--- src/rtl/fetch_sequencer_if.sv ---
// -----------------------------------------------------------------------------
// fetch_sequencer_if
//
// Purpose:
//   Bundles the instruction-memory handshake and the execute-stage handshake
//   used by the fetch sequencer of the 18-bit stack CPU. The clock and reset
//   are kept as plain ports on the sequencer itself.
//
// Signals (names are from the sequencer's point of view):
//   o_imem_addr    PC_W     instruction memory address (mirrors o_pc)
//   o_imem_req     1        fetch request, held high until acknowledged
//   i_imem_ack     1        memory presents i_imem_data this cycle
//   i_imem_data    INSTR_W  fetched instruction word
//   o_instr        INSTR_W  instruction register, to the control unit
//   o_instr_valid  1        o_instr holds an instruction not yet executed
//   i_exec_done    1        execute has consumed o_instr this cycle
//   i_jump_taken   1        redirect the PC (only meaningful with i_exec_done)
//   i_jump_target  PC_W     redirect address
//   i_halt         1        stop after this instruction (with i_exec_done)
//   o_pc           PC_W     address of the instruction being fetched/issued
//   o_halted       1        sequencer is halted
//
// Modports:
//   master  - the fetch sequencer (drives the o_* signals)
//   slave   - memory / execute side (drives the i_* signals)
// -----------------------------------------------------------------------------
interface fetch_sequencer_if #(
    parameter int PC_W    = 16,
    parameter int INSTR_W = 18
);

    logic [PC_W-1:0]    o_imem_addr;
    logic               o_imem_req;
    logic               i_imem_ack;
    logic [INSTR_W-1:0] i_imem_data;
    logic [INSTR_W-1:0] o_instr;
    logic               o_instr_valid;
    logic               i_exec_done;
    logic               i_jump_taken;
    logic [PC_W-1:0]    i_jump_target;
    logic               i_halt;
    logic [PC_W-1:0]    o_pc;
    logic               o_halted;

    modport master (
        output o_imem_addr,
        output o_imem_req,
        input  i_imem_ack,
        input  i_imem_data,
        output o_instr,
        output o_instr_valid,
        input  i_exec_done,
        input  i_jump_taken,
        input  i_jump_target,
        input  i_halt,
        output o_pc,
        output o_halted
    );

    modport slave (
        input  o_imem_addr,
        input  o_imem_req,
        output i_imem_ack,
        output i_imem_data,
        input  o_instr,
        input  o_instr_valid,
        output i_exec_done,
        output i_jump_taken,
        output i_jump_target,
        output i_halt,
        input  o_pc,
        input  o_halted
    );

endinterface

--- src/rtl/fetch_sequencer.sv ---
// -----------------------------------------------------------------------------
// fetch_sequencer
//
// Purpose:
//   Instruction delivery for the 18-bit stack CPU. Owns the program counter,
//   fetches one word at a time from instruction memory over a req/ack
//   handshake, holds it in the instruction register until the execute stage
//   reports completion, then advances or redirects the PC. A halt request
//   parks the sequencer until reset.
//
// Ports:
//   i_clk    system clock, rising edge
//   i_rst_n  asynchronous active-low reset (release sampled on i_clk)
//   bus      fetch_sequencer_if.master - memory and execute handshakes
//
// Parameters:
//   PC_W      program counter / instruction address width
//   INSTR_W   instruction word width
//   RESET_PC  PC loaded on reset
// -----------------------------------------------------------------------------
module fetch_sequencer #(
    parameter int              PC_W     = 16,
    parameter int              INSTR_W  = 18,
    parameter logic [PC_W-1:0] RESET_PC = '0
) (
    input logic              i_clk,
    input logic              i_rst_n,
    fetch_sequencer_if.master bus
);

    // BOOT   : single idle cycle after reset so memory sees no request
    // FETCH  : request outstanding at the current PC
    // ISSUE  : instruction register valid, waiting for execute
    // HALT   : parked until reset
    typedef enum logic [1:0] {
        ST_BOOT  = 2'd0,
        ST_FETCH = 2'd1,
        ST_ISSUE = 2'd2,
        ST_HALT  = 2'd3
    } state_t;

    state_t             r_state;
    state_t             w_stateNext;
    logic [PC_W-1:0]    r_pc;
    logic [PC_W-1:0]    w_pcNext;
    logic               w_pcLoad;
    logic [INSTR_W-1:0] r_instr;
    logic               w_instrLoad;
    logic               w_req;
    logic               w_valid;
    logic               w_halted;
    logic               w_ackAccepted;
    logic               w_execAccepted;

    // Handshake qualifiers: an ack only counts while a fetch is outstanding,
    // and execute completion only counts while an instruction is issued.
    // Everything else on those inputs is ignored by construction.
    assign w_ackAccepted  = (r_state == ST_FETCH) && bus.i_imem_ack;
    assign w_execAccepted = (r_state == ST_ISSUE) && bus.i_exec_done;

    // State register. Reset forces BOOT asynchronously so the request and
    // valid outputs, which decode straight from the state, drop at once.
    always_ff @(posedge i_clk or negedge i_rst_n) begin
        if (!i_rst_n) begin
            r_state <= ST_BOOT;
        end else begin
            r_state <= w_stateNext;
        end
    end

    // Next-state and output decode. Outputs depend only on the current
    // state, so they behave as registered signals: valid rises the cycle
    // after the accepting ack, req rises the cycle after leaving ISSUE.
    always_comb begin
        w_stateNext = r_state;
        w_pcLoad    = 1'b0;
        w_pcNext    = r_pc;
        w_instrLoad = 1'b0;
        w_req       = 1'b0;
        w_valid     = 1'b0;
        w_halted    = 1'b0;

        case (r_state)
            ST_BOOT: begin
                w_stateNext = ST_FETCH;
            end

            ST_FETCH: begin
                w_req = 1'b1;
                if (w_ackAccepted) begin
                    w_instrLoad = 1'b1;
                    w_stateNext = ST_ISSUE;
                end
            end

            ST_ISSUE: begin
                w_valid = 1'b1;
                if (w_execAccepted) begin
                    // Halt and jump are independent: a halting jump still
                    // records its target so the resume address is visible.
                    w_pcLoad    = 1'b1;
                    w_pcNext    = bus.i_jump_taken ? bus.i_jump_target
                                                   : r_pc + PC_W'(1);
                    w_stateNext = bus.i_halt ? ST_HALT : ST_FETCH;
                end
            end

            ST_HALT: begin
                w_halted = 1'b1;
            end

            default: begin
                w_stateNext = ST_BOOT;
            end
        endcase
    end

    // Program counter. Increment wraps modulo 2^PC_W with no flag.
    always_ff @(posedge i_clk or negedge i_rst_n) begin
        if (!i_rst_n) begin
            r_pc <= RESET_PC;
        end else if (w_pcLoad) begin
            r_pc <= w_pcNext;
        end
    end

    // Instruction register. Only an accepted ack writes it, so the word
    // survives FETCH and HALT unchanged even though it is then not valid.
    always_ff @(posedge i_clk or negedge i_rst_n) begin
        if (!i_rst_n) begin
            r_instr <= '0;
        end else if (w_instrLoad) begin
            r_instr <= bus.i_imem_data;
        end
    end

    assign bus.o_imem_addr   = r_pc;
    assign bus.o_pc          = r_pc;
    assign bus.o_imem_req    = w_req;
    assign bus.o_instr       = r_instr;
    assign bus.o_instr_valid = w_valid;
    assign bus.o_halted      = w_halted;

endmodule

--- src/flat_wrapper.sv ---
// flat-port wrapper written by rule: the top's interface ports become plain ports
module fetch_sequencer_flat 
#(
    parameter int              PC_W     = 16,
    parameter int              INSTR_W  = 18,
    parameter logic [PC_W-1:0] RESET_PC = '0
)
  (i_clk, i_rst_n, bus_o_imem_addr, bus_o_imem_req, bus_i_imem_ack, bus_i_imem_data, bus_o_instr, bus_o_instr_valid, bus_i_exec_done, bus_i_jump_taken, bus_i_jump_target, bus_i_halt, bus_o_pc, bus_o_halted);
  fetch_sequencer_if #(.PC_W(PC_W), .INSTR_W(INSTR_W)) bus_i ();
  input logic i_clk;
  input logic i_rst_n;
  output wire logic [$bits(bus_i.o_imem_addr)-1:0] bus_o_imem_addr;
  output wire logic [$bits(bus_i.o_imem_req)-1:0] bus_o_imem_req;
  input wire logic [$bits(bus_i.i_imem_ack)-1:0] bus_i_imem_ack;
  input wire logic [$bits(bus_i.i_imem_data)-1:0] bus_i_imem_data;
  output wire logic [$bits(bus_i.o_instr)-1:0] bus_o_instr;
  output wire logic [$bits(bus_i.o_instr_valid)-1:0] bus_o_instr_valid;
  input wire logic [$bits(bus_i.i_exec_done)-1:0] bus_i_exec_done;
  input wire logic [$bits(bus_i.i_jump_taken)-1:0] bus_i_jump_taken;
  input wire logic [$bits(bus_i.i_jump_target)-1:0] bus_i_jump_target;
  input wire logic [$bits(bus_i.i_halt)-1:0] bus_i_halt;
  output wire logic [$bits(bus_i.o_pc)-1:0] bus_o_pc;
  output wire logic [$bits(bus_i.o_halted)-1:0] bus_o_halted;
  assign bus_o_imem_addr = bus_i.o_imem_addr;
  assign bus_o_imem_req = bus_i.o_imem_req;
  assign bus_i.i_imem_ack = bus_i_imem_ack;
  assign bus_i.i_imem_data = bus_i_imem_data;
  assign bus_o_instr = bus_i.o_instr;
  assign bus_o_instr_valid = bus_i.o_instr_valid;
  assign bus_i.i_exec_done = bus_i_exec_done;
  assign bus_i.i_jump_taken = bus_i_jump_taken;
  assign bus_i.i_jump_target = bus_i_jump_target;
  assign bus_i.i_halt = bus_i_halt;
  assign bus_o_pc = bus_i.o_pc;
  assign bus_o_halted = bus_i.o_halted;
  fetch_sequencer #(.PC_W(PC_W), .INSTR_W(INSTR_W), .RESET_PC(RESET_PC)) u_core (.i_clk(i_clk), .i_rst_n(i_rst_n), .bus(bus_i));
endmodule
--- config.mk ---
export PLATFORM = ihp-sg13g2
export DESIGN_NAME = fetch_sequencer_flat
export DESIGN_NICKNAME = d
export VERILOG_FILES = /design/src/rtl/fetch_sequencer_if.sv /design/src/rtl/fetch_sequencer.sv /design/src/flat_wrapper.sv
export SDC_FILE = /design/constraint.sdc
export NUM_CORES = 1
export LEC_CHECK = 0
export CORE_UTILIZATION = 55
export DETAILED_ROUTE_END_ITERATION = 8
export DONT_BUFFER_PORTS = 1
export GPL_TIMING_DRIVEN = 0
export PLACE_DENSITY = 0.73
export SLEW_MARGIN = 20
export SYNTH_ARGS = -nofsm -noshare
export SYNTH_HDL_FRONTEND = slang
export SYNTH_SLANG_ARGS = --single-unit
--- constraint.sdc ---
create_clock -name i_clk -period 1.1 [get_ports i_clk]
set_input_delay 0.055 -clock i_clk [delete_from_list [all_inputs] [get_ports i_clk]]
set_output_delay 0.055 -clock i_clk [all_outputs]
set_load 0.1 [all_outputs]
==> flow_summary.ini, run 1 <==
[flow_run]
drv_cap = 0

[logic_synthesis]
ys_ff_latch = 36
yosysMostFrequentCell = dfrbpq_1
synth_common_cells = 36 x dfrbpq_1, 24 x buf_1, 18 x mux2_1, 18 x o21ai_1, 13 x nand2_1
synth.area.top_cells = dfrbpq_1 52%, mux2_1 9.6%, buf_1 5.1%, o21ai_1 4.8%, nand4_1 3.2%
synth_cells = 202
syn_nets = 242
synth_top_cell_by_area = dfrbpq_1
synthFlopType = dfrbpq_1
netlist.area_leader.share = 0.5162
synth.avg_cell_area_um2 = 16.91
netlist_area_um2 = 3417
yosys_warnings = 1
yosysSeqAreaShare = 0.5162
synthDistinctLibCells = 25

[global_routing]
grt-ovfl-total = 0
grt_first_pass_wirelength_um = 13440
grt_usage = 0.09689
grt_use_metal3 = 0.1370
busiest_layer = Metal2
grt_start_max_net_pins = 37
grt_pass1_vias = 1807
grt_use_metal4 = 0.002251
metal2_usage = 0.2641
antenna_found_initial = 0

[power]
p_int_uw = 2492
seq_power_share = 0.704
powerDensity_nw_per_um2 = 807.9
total_power_uw = 3808
p_sw_uw = 1317
vdd_drop_max_mv = 9.882
comb_power_share = 0.120
switching_share = 0.3457
p_clk_frac = 0.175
p_leak_uw = 0.1215

[setup_path]
endpoint_kind = flip-flop
timing.rr.end = u_core.bus.o_imem_addr[8]
required_ns = 1.20
reg2reg_setup_slack_ns = -0.24
worstPathArrival_ns = 1.43
crit_path_start_kind = flip-flop
criticalPathCategory = flip-flop to flip-flop
r2r-start = u_core.r_state[1]
crit_fanout = 4
reg2reg_depth = 7

[sta]
min_period_ns = 1.337
max-slew-margin-rel = 0.8106
rsz0062_at_grt = true
drv_fanout = 0
final-setup-viol-count = 14
tightest_slew_ns = 0.4748
fin_skew_ns = 0.005533
slew_viol_final = 0
final-hold-violation-count = 0
max_freq_mhz = 748.1
layout_setup_ws_ns = -0.2368
fin_crit_sh = 1.215

[floorplan]
core_um2 = 5915
chipHeight_um = 113.8
start_util = 0.5776
die_x_um = 113.8
die-area_um2 = 12950
ios = 93
tapCellCount = 0
num_rows = 20

[drt]
first_iter_violations = 273
final_antenna_net_count = 0
dr.pass1.iters = 4
vias = 1923
wl_per_cell_um = 33.24
wl_um = 9407
via_per_inst = 6.795
drcViolationCount = 0

[clock_network]
cts_num_sinks = 36
cts_tree = built
cts_buffers = 9
clock_latency_ns = 0.23
clk_pin_slew_ns = 0.04
cts_buffer_depth = 2
htree_levels = 3
cts_root_buf = buf_4

[final_layout]
final_cells = 283
antenna_cells = 0
finalInstanceArea_um2 = 4714
syn_to_final_growth_pct = 37.97
nets = 318
drive_gt1_frac = 0.2438

[min_path]
holdCritPathClass = input port to flip-flop
hold_path_depth = 2
min_to = u_core.bus.o_imem_addr[13]
worstHoldStart = bus_i_jump_target[13]

[placed_design]
dp_hpwl_um = 6376
placed_cells = 212
portBuffers = 0
gp_congestion = 0.5369
pre_cts_slack_ns = -0.3946
place_area_um2 = 3583

[outcome]
violations = negative setup slack
status = finished, violations left
==> per-stage QoR <==
step / utilization / setup TNS [ns] / hold slack [ns]
floorplan: - / -1.017 / 0.1520
global placement: 0.5936 / -2.078 / 0.1662
detailed placement: 0.6058 / -7.098 / 0.1658
CTS: 0.7577 / -8.013 / 0.008281
global route: 0.7969 / -3.430 / 0.002895
finish: 0.7969 / -2.673 / 0.009213
==> layout make-up <==
cell class,count,area [µm²]
clock buffer,12,152.4
inverter,9,48.99
buffer,28,321.1
fill,215,1201
clock inverter,4,21.77
sequential,36,1796
multi-input combinational,129,1455
timing repair buffer,65,918.1
==> critical path, stage by stage (launching register included) <==
cell,delay [ns]
dfrbpq_2,0.19
nor2b_2,0.42
and2_1,0.20
buf_8,0.09
buf_16,0.07
buf_1,0.07
nor2_2,0.04
nor4_2,0.13
==> layer usage <==
| layer | wire length, µm | vias to the layer above | part of all wire |
|---|---|---|---|
| Metal1 | - | 891 | - |
| Metal2 | 4878 | 926 | 0.52 |
| Metal3 | 3968 | 104 | 0.42 |
| Metal4 | 552 | 2 | 0.059 |
| Metal5 | 8 | - | 0.00085 |
==> logic make-up after synthesis <==
logic type / Yosys count / share of synthesized area
and+or+nand+nor: 76 / 0.2124
muxes: 18 / 0.09560
AOI/OAI and AO/OA: 35 / 0.09979
buffers and inverters: 37 / 0.07595
DFF: 36 / 0.5162
==> registers in the layout (all words and copies together) (netlist names) <==
register	count
u_core.bus.o_imem_addr	16
u_core.bus.o_instr	18
u_core.r_state	2
==> what timing repair did <==
item / in CTS / in global routing
endpoints found under the hold margin: 64 / 1
pin swaps: 8 / 4
gates resized for setup: 33 / 20
hold buffers: 30 / 1
setup buffers: 8 / 10
endpoints found under the setup margin: 32 / 28
==> cell usage in the layout (no fill, tap or decap), drive strengths merged, types with 3 or more instances in the layout <==
master and count:
nand2b 3, and2 3, dfrbpq 36, nand3 7, dlygate4sd3 31, inv 13, nand2 13, o21ai 18
a22oi 5, mux2 18, nor2b 5, nand4 10, nor2 10, buf 74, nor3 7, a21oi 9
nand3b 4, nor4 7
==> power by group through the flow <==
| stage | sequential, µW | clock, µW | combinational, µW |
|---|---|---|---|
| 5_1_grt | 2700 | 730 | 487 |
| 4_1_cts | 2690 | 669 | 437 |
| 6_report | 2680 | 668 | 459 |
| 2_1_floorplan | 2650 | 0 | 300 |
| 3_3_place_gp | 2700 | 0 | 324 |
| 3_5_place_dp | 2700 | 0 | 337 |
==> worst max-delay path by stage <==
stage / slack (ns) / startpoint / endpoint / cells past startpoint
2_1_floorplan: -0.11 / u_core.r_state[1] / u_core.bus.o_imem_addr[8] / 6
3_3_place_gp: -0.22 / u_core.bus.o_imem_addr[5] / u_core.bus.o_imem_addr[13] / 4
3_5_place_dp: -0.39 / u_core.r_state[1] / u_core.bus.o_imem_addr[12] / 7
4_1_cts: -0.23 / u_core.r_state[1] / u_core.bus.o_imem_addr[14] / 7
5_1_grt: -0.29 / u_core.r_state[1] / u_core.bus.o_imem_addr[12] / 7
6_report: -0.24 / u_core.r_state[1] / u_core.bus.o_imem_addr[8] / 7
Note: power is estimated with default switching activity, not from simulation.
==> run 2, diff against run 1 <==
--- a/constraint.sdc
+++ b/constraint.sdc
@@ -3,2 +3,2 @@
 set_output_delay 0.055 -clock i_clk [all_outputs]
-set_load 0.1 [all_outputs]
+set_load 0.05 [all_outputs]
==> flow_summary.ini, run 2 (synthesis gave the netlist of run 1 again) <==
[placed_design]
place_area_um2 = 3513
dp_hpwl_um = 6154
pre_cts_slack_ns = -0.3286
portBuffers = 0
gp_congestion = 0.5583

[clock_network]
cts_tree = built
clk_pin_slew_ns = 0.05
htree_levels = 3
cts_buffers = 9
cts_buffer_depth = 2
clock_latency_ns = 0.22
cts_num_sinks = 36
cts_root_buf = buf_4

[setup_path]
required_ns = 1.19
timing.rr.end = u_core.bus.o_imem_addr[14]
crit_fanout = 7
reg2reg_setup_slack_ns = -0.11
crit_path_start_kind = flip-flop
endpoint_kind = flip-flop
startpoint = u_core.bus.o_imem_addr[9]
criticalPathCategory = flip-flop to flip-flop
critPathCapture = u_core.bus.o_imem_addr[14]
reg2reg_depth = 6
worstPathArrival_ns = 1.30
r2r-start = u_core.bus.o_imem_addr[9]

[sta]
max_freq_mhz = 825.5
final-hold-violation-count = 0
fin_skew_ns = 0.006336
max-slew-margin-rel = 0.8207
fin_crit_sh = 1.101
drv_fanout = 1
hold_ws_ns = 0.01438
slew_viol_final = 0
min_period_ns = 1.211
layout_setup_ws_ns = -0.1113
final-setup-viol-count = 10
tightest_slew_ns = 0.4496
rsz0062_at_grt = true

[flow_run]
drv_cap = 0

[drt]
drcViolationCount = 0
final_antenna_net_count = 0
wl_um = 8768
dr.pass1.iters = 4
via_per_inst = 6.507
first_iter_violations = 188
vias = 1783
wl_per_cell_um = 32.00

[floorplan]
chipHeight_um = 113.8
tapCellCount = 0
core_um2 = 5915
die_x_um = 113.8
ios = 93
die-area_um2 = 12950
num_rows = 20
start_util = 0.5776

[final_layout]
nets = 309
final_cell_mix = 40 x buf_1, 27 x dlygate4sd3_1, 23 x dfrbpq_1
antenna_cells = 0
multiInputGateArea_um2 = 1446
final_common_cell = buf_1
syn_to_final_growth_pct = 32.50
drive_gt1_frac = 0.1898
register_area_um2 = 1787
largest_register_ffs = 18
n_fill_cell = 241
finalInstanceArea_um2 = 4527

[global_routing]
grt_first_pass_wirelength_um = 12850
antenna_found_initial = 0
grt_start_max_net_pins = 37
grt_usage = 0.09249
grt_pass1_vias = 1739
grt-ovfl-total = 0

[outcome]
status = finished, violations left
violations = max-fanout violations, negative setup slack

[power]
p_leak_uw = 0.1249
powerDensity_nw_per_um2 = 749.2
vdd_drop_max_mv = 8.877
total_power_uw = 3392

[min_path]
holdCritPathClass = input port to flip-flop
[run 2: per-stage QoR]
| stage | setup TNS, ns | utilization | instances |
|---|---|---|---|
| floorplan | 0 | - | 202 |
| global placement | -1.398 | 0.5816 | 202 |
| detailed placement | -3.389 | 0.5939 | 212 |
| CTS | -0.1556 | 0.7399 | 265 |
| global route | -1.274 | 0.7653 | 274 |
| finish | -0.4719 | 0.7653 | 274 |
[run 2: worst min path at each step]
stage                                from                         end  slack, ns  depth (start not counted)
finish              bus_i_jump_target[11]  u_core.bus.o_imem_addr[11]       0.01                          2
global route                      i_rst_n       u_core.bus.o_instr[2]     0.0007                          1
CTS                               i_rst_n       u_core.bus.o_instr[2]      -0.07                          0
detailed placement                i_rst_n       u_core.bus.o_instr[2]       0.16                          0
global placement                  i_rst_n       u_core.bus.o_instr[9]       0.17                          0
floorplan                         i_rst_n  u_core.bus.o_imem_addr[11]       0.15                          0
[run 2: layer usage]
| layer | vias to the layer above | GRT usage | wire length (µm) |
|---|---|---|---|
| Metal4 | 3 | 0.0007502 | 278 |
| Metal2 | 848 | 0.2464 | 4726 |
| Metal3 | 56 | 0.1362 | 3723 |
| Metal1 | 876 | - | - |
| Metal5 | - | 0 | 39 |
[run 2: where the power goes]
part | switching [µW] | internal (µW)
logic | 193 | 167
registers | 398 | 1970
clock network | 321 | 341
[run 2: final cells by class]
cell class | count | area share
Clock inverter | 4 | 0.004810
Buffer | 27 | 0.05331
Timing Repair Buffer | 57 | 0.1832
Inverter | 9 | 0.01082
Multi-Input combinational cell | 129 | 0.3194
Sequential cell | 36 | 0.3948
Clock buffer | 12 | 0.03367
[run 2: timing repair]
action / 4_1_cts / 5_1_grt
resized for setup: 23 / 9
setup buffers: 11 / 8
setup endpoints to repair: 20 / 16
endpoints found under the hold margin: 62 / 36
pin swaps: 11 / 11
hold buffers: 27 / 1
[run 2: critical path, cell delays in order, from the launching register on]
cell and delay (ns):
dfrbpq_2 0.29, nand4_1 0.18, buf_4 0.13, nor4_2 0.24, buf_1 0.13, a22oi_1 0.06
o21ai_1 0.05
